<file path="src/rtl/bcd_counter_n.sv">
// rtl/bcd_counter_n.sv - parametrised N-digit packed-BCD up/down counter
// Per-digit modulo-10 step with a rippling carry/borrow chain; cout is combinational for cascading.
module bcd_counter_n #(
  parameter int DIGITS   = 4,
  parameter bit SATURATE = 1'b0
) (
  input  logic                  clk_i,
  input  logic                  rst_n_i,
  input  logic                  clr_i,
  input  logic                  load_i,
  input  logic [4*DIGITS-1:0]   load_val_i,
  input  logic                  cin_i,
  input  logic                  up_i,
  output logic [4*DIGITS-1:0]   q_o,
  output logic                  cout_o,
  output logic                  load_err_o
);

  localparam int W = 4 * DIGITS;

  logic [W-1:0]      q_q, q_d;
  logic [W-1:0]      step_val;
  logic              load_err_q, load_err_d;
  logic [DIGITS:0]   carry;
  logic [DIGITS-1:0] digit_nine, digit_zero, digit_bad;
  logic              at_term;

  // carry[i] means every digit below i sits at the terminal value for the current direction
  assign carry[0] = 1'b1;

  for (genvar g = 0; g < DIGITS; g++) begin : g_digit
    logic [3:0] dig;
    logic [3:0] nxt;

    assign dig           = q_q[4*g +: 4];
    assign digit_nine[g] = (dig == 4'd9);
    assign digit_zero[g] = (dig == 4'd0);
    assign digit_bad[g]  = (load_val_i[4*g +: 4] > 4'd9);
    assign carry[g+1]    = carry[g] & (up_i ? digit_nine[g] : digit_zero[g]);

    assign nxt = !carry[g] ? dig :
                 up_i      ? (digit_nine[g] ? 4'd0 : dig + 4'd1) :
                             (digit_zero[g] ? 4'd9 : dig - 4'd1);

    assign step_val[4*g +: 4] = nxt;
  end

  assign at_term = carry[DIGITS];

  always_comb begin
    q_d        = q_q;
    load_err_d = 1'b0;
    if (clr_i) begin
      q_d = '0;
    end else if (load_i) begin
      // a load with any non-BCD digit is dropped as a whole
      if (|digit_bad) begin
        load_err_d = 1'b1;
      end else begin
        q_d = load_val_i;
      end
    end else if (cin_i) begin
      if (!(SATURATE && at_term)) begin
        q_d = step_val;
      end
    end
  end

  always_ff @(posedge clk_i or negedge rst_n_i) begin
    if (!rst_n_i) begin
      q_q        <= '0;
      load_err_q <= 1'b0;
    end else begin
      q_q        <= q_d;
      load_err_q <= load_err_d;
    end
  end

  assign q_o        = q_q;
  assign load_err_o = load_err_q;
  assign cout_o     = rst_n_i & cin_i & ~clr_i & ~load_i & at_term;

endmodule

</file>
<file path="config.mk">
export PLATFORM = asap7
export DESIGN_NAME = bcd_counter_n
export DESIGN_NICKNAME = d
export VERILOG_FILES = /design/src/rtl/bcd_counter_n.sv
export SDC_FILE = /design/constraint.sdc
export NUM_CORES = 1
export LEC_CHECK = 0
export BUFFER_PORTS_ARGS = -buffer_cell BUFx4_ASAP7_75t_R
export CORE_MARGIN = 2
export CORE_UTILIZATION = 60
export CORNER = TC
export DETAILED_ROUTE_END_ITERATION = 12
export MAX_ROUTING_LAYER = M5
export PLACE_DENSITY = 0.87
export SETUP_SLACK_MARGIN = 5.0
export SLEW_MARGIN = 40
export SYNTH_ARGS = -nofsm -noshare
export SYNTH_HDL_FRONTEND = slang
export SYNTH_SLANG_ARGS = --single-unit
</file>
<file path="constraint.sdc">
# times in ps, capacitances in fF
create_clock -name clk_i -period 1097 [get_ports clk_i]
set_input_delay 329.1 -clock clk_i [delete_from_list [all_inputs] [get_ports clk_i]]
set_output_delay 329.1 -clock clk_i [all_outputs]
set_load 1 [all_outputs]
</file>
## Yosys cells after proc, flatten, opt, wreduce, memory -nomap -nowiden

Cells that the tools add are included.

- Output and inout bits: 18
- Word-level logic and storage cells: 70
- Flip-flop bits (word level): 17
- Input port bits: 22

- Eq/ne operators: 5
- Add/subtract/negate cells: 8
- $lt $le $gt $ge: 4
- Reduce and logical (&&, ||, !) cells: 13
- Bitwise operators: 9
- Mux-type cells: 26

Operator list:

| kind | number |
|---|---|
| two-way mux 16 bit | 4 |
| two-way mux 4 bit | 15 |
| adder 4 x 1 -> 4 bit (second input constant) | 4 |
| equality test 4 bit (second input constant) | 4 |
| greater-than comparator 4 bit (second input constant) | 4 |
| zero test 4 bit | 4 |
| subtractor 4 x 1 -> 4 bit (second input constant) | 4 |
| nonzero test 3 bit | 4 |
| AND reduction 3 bit | 3 |
| bitwise AND 1 bit | 7 |
| two-way mux 1 bit | 7 |
| OR reduction 4 bit | 1 |
| inequality test 3 bit (second input constant) | 1 |
| NOT 1 bit | 2 |
| AND reduction 2 bit | 1 |

## Longest topological paths before layout

Gate-level depths: netlist (run 1).

- Depth in word-level cells: 8
- Gate-level depth with buffers: 8

## Worst setup path after synthesis (run 1)

No wires, ideal clock.

- Kind: input to output
- Start point: in up_i
- End point: out cout_o
- Data required time: 767.9 ps
- Stages: 7
- Data arrival time: 495.5 ps
- Slack: 272.4 ps
- Cells stage by stage: BUFx6f INVx5 BUFx12f OR3x1 AOI211x1 AND3x1 AND5x1

- Word-level cells in the longest chain between the ends: 5
- Elaborated cells between the ends (all ways): 8

Ends and longest elaborated chain:

| element | line | RTL |
|---|---|---|
| start, declared | 13 | `input logic up_i,` |
| two-way mux 1 bit | 39 | `assign carry[g+1] = carry[g] & (up_i ? digit_nine[g] : digit_zero[g]);` |
| bitwise AND 1 bit (2 in a row) | 39 |  |
| bitwise AND 1 bit (*) | 39 |  |
| bitwise AND 1 bit (*) | 81 | `assign cout_o = rst_n_i & cin_i & ~clr_i & ~load_i & at_term;` |
| end, declared | 15 | `output logic cout_o,` |

Every way passes the cells marked *; elsewhere a longest branch is shown, timed or not.

## Final worst setup path (run 1)

Same ends and word-level chain as after synthesis.

==> impl_metrics.ini, run 1 <==
[die]
initial_core_util = 0.627
die_h_um = 10.4
die-area_um2 = 109
die_w_um = 10.4
pin_count = 40
core-area_um2 = 39.6
std_cell_rows = 23

[final_layout]
fillers = 237
layout-drive-gt1-share = 0.420
diodes = 0
final_core_utilization = 0.742
syn2layout_area_growth_pct = 18.2
finish.instance_area_um2 = 29.3
final_net_count = 268

[critical_path]
required_ps = 768
cp-start-kind = input port
cp_num_buf_inv = 3
setup.worst_path.class = in -> out
crit_path_end_kind = output port
crit_fanout = 19
slowest_delay_ps = 40
crit_chain = BUFx4, INVx5, OR3x1, AOI211x1, AND3x1, AND5x1, BUFx4
cp.arrival_ps = 545
critPathTopFamily = simple AND/OR/NAND/NOR gates
cpMostUsedCell = BUFx4
cp_slowest_cell = AND5x1

[timing]
tns_ps = 0
hold_violations = 0
setup_viol = 0
rsz0062_at_grt = false
timing.slew.headroom = 0.672
finClkSkew_ps = 4.06
finalMaxSlewViolations = 0
fin_crit_sh = 0.796
fin_crit_ps = 874
fmax_ghz = 1.14
worst_pin_slew_ps = 105

[synthesis]
synth.largest_area_cell = DFFASRHQNx1
synth_area_leaders = DFFASRHQNx1 26%, OA21x2 8.6%, AO21x1 5.3%
synth-main-ff-cell = DFFASRHQNx1
ys_ff_latch = 17
synth.yosys.seq_area_share = 0.260
syn_area_per_cell_um2 = 0.124
yosysWarnings = 1
syn_area_um2 = 24.8
synthArstFlopShare = 1.00
synth_cell_types = 37
yosys.area.top_type_share = 0.260
synthCells = 200

[detailed_routing]
via_count = 2073
drtPass1Iterations = 3
viasPerCell = 7.12
drtIter0Drc = 66
drc = 0
postRouteAntennaNets = 0
routed_wl_um = 542
wl_per_cell_um = 1.86

[cts]
postCtsSetupBuffers = 0
root_buffer = BUFx2
path_clk_slew_ps = 31
ctsResizeCount = 0
cts_buffers = 3
ctsHoldBuffers = 0
clock_latency_ps = 45
htree_levels = 1
tritoncts = done
cts_sinks = 17
ctsLongestPathBuffers = 2

[power_and_ir_drop]
power_density_mw_per_mm2 = 2430
p_leak_uw = 0.0214
vdd_drop_max_v = 0.000829

[placed_design]
gp_congestion = 0.610
place_hpwl_um = 429
dpl-instance-area_um2 = 29.1
portBuffers = 39

[grt]
grt_pass1_wl_um = 853
grt_max_degree = 20
grt_pass1_vias = 1834
gr-total-overflow = 0
grt_util_all_layers = 0.0770

[outcome]
status = finished clean

[worst_hold_path]
min_path_type = reg -> reg

[run]
drv_cap = 0
through the flow:
| step | power [µW] | std cells | setup slack [ps] | hold WS [ps] |
|---|---|---|---|---|
| 2_1_floorplan | 54.8 | 216 | 272 | 64.2 |
| 3_3_place_gp | 61.8 | 287 | 228 | 70.5 |
| 3_5_place_dp | 62.2 | 287 | 225 | 71.1 |
| 4_1_cts | 71.6 | 291 | 225 | 69.6 |
| 5_1_grt | 74.2 | 291 | 217 | 71.9 |
| 6_report | 71.3 | 291 | 223 | 69.8 |
worst reg2reg max path, delay by kind of cell (launching register included):
kind	cells	stage delay [ps]
AO/OA/AOI/OAI	3	105
AND/OR/NAND/NOR	2	55
flip-flops	1	96
buffers and inverters	1	25
where the power goes:
part | internal [µW] | total, µW | switching (µW)
logic | 21.5 | 37.4 | 15.9
clock network | 3.73 | 9.48 | 5.75
registers | 18.0 | 24.4 | 6.34
total | 43.3 | 71.3 | 28.0
kinds of logic after synthesis:
logic type / count (synthesis) / share of synthesized area
other: 1 / 0.00176
xor gates and xnor gates: 7 / 0.0452
and+or+nand+nor: 67 / 0.253
AOI/OAI and AO/OA: 71 / 0.319
DFF: 17 / 0.260
buffers and inverters: 37 / 0.122
synth_stat cells, types with 3 or more instances:
master,instances
BUFx6f,4
OR4x1,5
BUFx3,4
AO221x1,4
NAND2x1,12
XNOR2x2,3
AND4x1,7
AO21x1,15
AO32x1,6
OAI21x1,3
DFFASRHQNx1,17
AO22x1,4
AOI22x1,3
OA21x2,21
AO21x2,4
AND3x1,8
NOR2x1,6
OR3x1,14
OA211x2,4
INVx2,8
XOR2x2,4
BUFx2,3
INVx1,13
AND2x2,9
AOI21x1,5
cell type report:
type                            instances  area (µm²)  share of cell area
Clock buffer                            4       0.292             0.00994
Timing Repair Buffer                   39        3.98               0.136
Tap cell                               46        1.34              0.0457
Sequential cell                        17        6.44               0.220
Multi-Input combinational cell        145        15.3               0.522
Inverter                               23        1.22              0.0417
Tie cell                               17       0.744              0.0253
layer usage:
metal	wire length [µm]	global-route usage
M3	264	0.114
M7	0	-
M5	31	0.0249
M4	52	0.0176
M6	0	-
M2	194	0.131
layout by cell type, fill, tap and decap left out, types with 6 or more instances in the layout:
| master | Yosys | final |
|---|---|---|
| AO21x1 | 15 | 15 |
| NOR2x1 | 6 | 6 |
| BUFx4 | 0 | 39 |
| NAND2x1 | 12 | 12 |
| OA21x2 | 21 | 21 |
| DFFASRHQNx1 | 17 | 17 |
| AND4x1 | 7 | 7 |
| AND2x2 | 9 | 9 |
| TIEHIx1 | 1 | 17 |
| OR3x1 | 14 | 14 |
| INVx2 | 8 | 8 |
| INVx1 | 13 | 13 |
| AND3x1 | 8 | 8 |
| AO32x1 | 6 | 6 |
path summary, 6_finish.rpt:
kind / from / end / slack (ps) / cells after the start
max: up_i / cout_o / 223 / 7
min: q_o[11] / q_o[11] / 70 / 1
max reg2reg: q_o[4] / q_o[9] / 804 / 6
min reg2reg: q_o[11] / q_o[11] / 70 / 1
max in group asynchronous: rst_n_i / q_o[0] / 793 / 1
min in group asynchronous: rst_n_i / q_o[2] / 283 / 1
state kept, by name, indices dropped and copies added, names as in the netlist:
signal and cells:
q_o 16, load_err_o 1
Note: power is estimated with default switching activity, not from simulation.
==> run 2, diff against run 1 <==
--- a/config.mk
+++ b/config.mk
@@ -7,11 +7,11 @@
 export LEC_CHECK = 0
 export BUFFER_PORTS_ARGS = -buffer_cell BUFx4_ASAP7_75t_R
 export CORE_MARGIN = 2
-export CORE_UTILIZATION = 60
+export CORE_UTILIZATION = 56
 export CORNER = TC
 export DETAILED_ROUTE_END_ITERATION = 12
 export MAX_ROUTING_LAYER = M5
-export PLACE_DENSITY = 0.87
+export PLACE_DENSITY = 0.82
 export SETUP_SLACK_MARGIN = 5.0
 export SLEW_MARGIN = 40
 export SYNTH_ARGS = -nofsm -noshare
==> constraint.sdc (replaced) <==
# times in ps, capacitances in fF
create_clock -name clk_i -period 855 [get_ports clk_i]
set_input_delay 256.5 -clock clk_i [delete_from_list [all_inputs] [get_ports clk_i]]
set_output_delay 256.5 -clock clk_i [all_outputs]
set_load 1 [all_outputs]
==> run 2 against run 1 <==
  * Routed wire length rose by 2.2%
  * Power rose by 29%
  * Largest power group unchanged
  * Worst setup slack worse by 97 ps
  * Clock skew is 0.51 ps lower
  * Count of clock-buffer cells in the layout is the same
  * Critical endpoint unchanged
  * Cell count rose by 0.69%
  * Sequential cell count unchanged
  * Combinational power grew 29%
  * Critical path depth stayed put
  * Die area up 4.4%
  * Global-route usage grew 0.090 points
  * Sequential power grew 28%
==> impl_metrics.ini, run 2 (same netlist as run 1, synthesis figures left out) <==
[outcome]
status = finished clean

[cts]
cts_buffers = 3
ctsLongestPathBuffers = 2
path_clk_slew_ps = 31
ctsHoldBuffers = 0
root_buffer = BUFx2
htree_levels = 1
postCtsSetupBuffers = 0
ctsResizeCount = 0
clock_latency_ps = 46
tritoncts = done
cts_sinks = 17

[timing]
worst_pin_slew_ps = 99.5
fin_crit_sh = 0.852
setup_viol = 0
fin_crit_ps = 728
tns_ps = 0
hold_violations = 0
rsz0062_at_grt = false
fmax_ghz = 1.37
timing.slew.headroom = 0.689
finalMaxSlewViolations = 0
finClkSkew_ps = 3.55

[final_layout]
mostFrequentLayoutCell = BUFx4
finish.instance_area_um2 = 29.4
syn2layout_area_growth_pct = 18.4
layout-drive-gt1-share = 0.420
largest_register_ffs = 16
final_core_utilization = 0.689
final_net_count = 268
final_cell_mix = 39 x BUFx4, 21 x OA21x2, 17 x DFFASRHQNx1, 17 x TIEHIx1, 15 x AO21x1
diodes = 0

[critical_path]
crit_chain = BUFx4, INVx5, OR3x1, AOI211x1, AND3x1, AND5x1, BUFx4
cp-start-kind = input port
crit_path_end_kind = output port
setup.worst_path.class = in -> out
cpMostUsedCell = BUFx4
crit_fanout = 19
r2r_slack_ps = 564
cp_slowest_cell = AND5x1
required_ps = 599
slowest_delay_ps = 39
cp.arrival_ps = 472

[die]
die_w_um = 10.7
core-area_um2 = 42.7
std_cell_rows = 24
die_h_um = 10.7
initial_core_util = 0.582
die-area_um2 = 114
pin_count = 40

[detailed_routing]
wl_per_cell_um = 1.89
drc = 0
via_count = 2079
m3_length_um = 261
routed_wl_um = 554
postRouteAntennaNets = 0
drtPass1Iterations = 4
viasPerCell = 7.10
wl_m2_um = 193
wl_m4_um = 63
drtIter0Drc = 82

[worst_hold_path]
min_path_type = reg -> reg

[power_and_ir_drop]
p_leak_uw = 0.0214
vdd_drop_max_v = 0.000581
power_density_mw_per_mm2 = 3120

[placed_design]
dpl-instance-area_um2 = 29.1
place_hpwl_um = 435
gp_congestion = 0.615
portBuffers = 39

[grt]
grt_max_degree = 20
grt_pass1_vias = 1915
gr-total-overflow = 0
grt_util_all_layers = 0.0779
grt_pass1_wl_um = 882

[run]
drv_cap = 0
==> run 2: cell counts in the layout (fill, tap and decap cells not counted) <==
Identical to the previous run, type by type.
==> run 2: where the power goes <==
group / total [µW] / internal (µW) / switching (µW)
Sequential: 31.2 / 23.2 / 8.09
Combinational: 48.1 / 27.6 / 20.5
Clock: 12.4 / 4.78 / 7.61
==> run 2: layer usage <==
metal	vias up	track usage	share of wire
M2	1112	0.130	0.35
M1	791	-	-
M7	-	-	0
M5	0	0.0284	0.065
M4	30	0.0204	0.11
M3	146	0.113	0.47
M6	0	-	0
==> run 2: path summary, 6_finish.rpt <==
| kind | startpoint | endpoint | depth (start not counted) |
|---|---|---|---|
| min | q_o[11] | q_o[11] | 1 |
| max reg2reg | q_o[4] | q_o[10] | 6 |
| min reg2reg | q_o[11] | q_o[11] | 1 |
| min in group asynchronous | rst_n_i | q_o[1] | 1 |
| max in group asynchronous | rst_n_i | q_o[7] | 1 |
| max | up_i | cout_o | 7 |
==> run 2: metrics by stage <==
stage	power [µW]	worst slack [ps]	std cells	hold WS [ps]
after floorplan	70.3	176	216	64.2
after global placement	79.6	130	289	70.0
after detailed placement	79.8	128	289	69.9
after CTS	91.9	128	293	68.4
after global routing	95.4	119	293	70.7
final	91.7	127	293	68.5
==> run 2: area by class of cell <==
class | count | area, µm²
flip-flops and latches | 17 | 6.44
fillers | 258 | 13.3
well taps | 48 | 1.40
multi-input cells | 145 | 15.3
repair buffers | 39 | 3.98
inverters | 23 | 1.22
tie cells | 17 | 0.744
clock buffers | 4 | 0.292
==> run 2: worst max-delay path, delay by kind of cell <==
family                 cells  cell delay [ps]
and+or+nand+nor            3              103
buffers and inverters      3               83
AOI/OAI and AO/OA          1               22
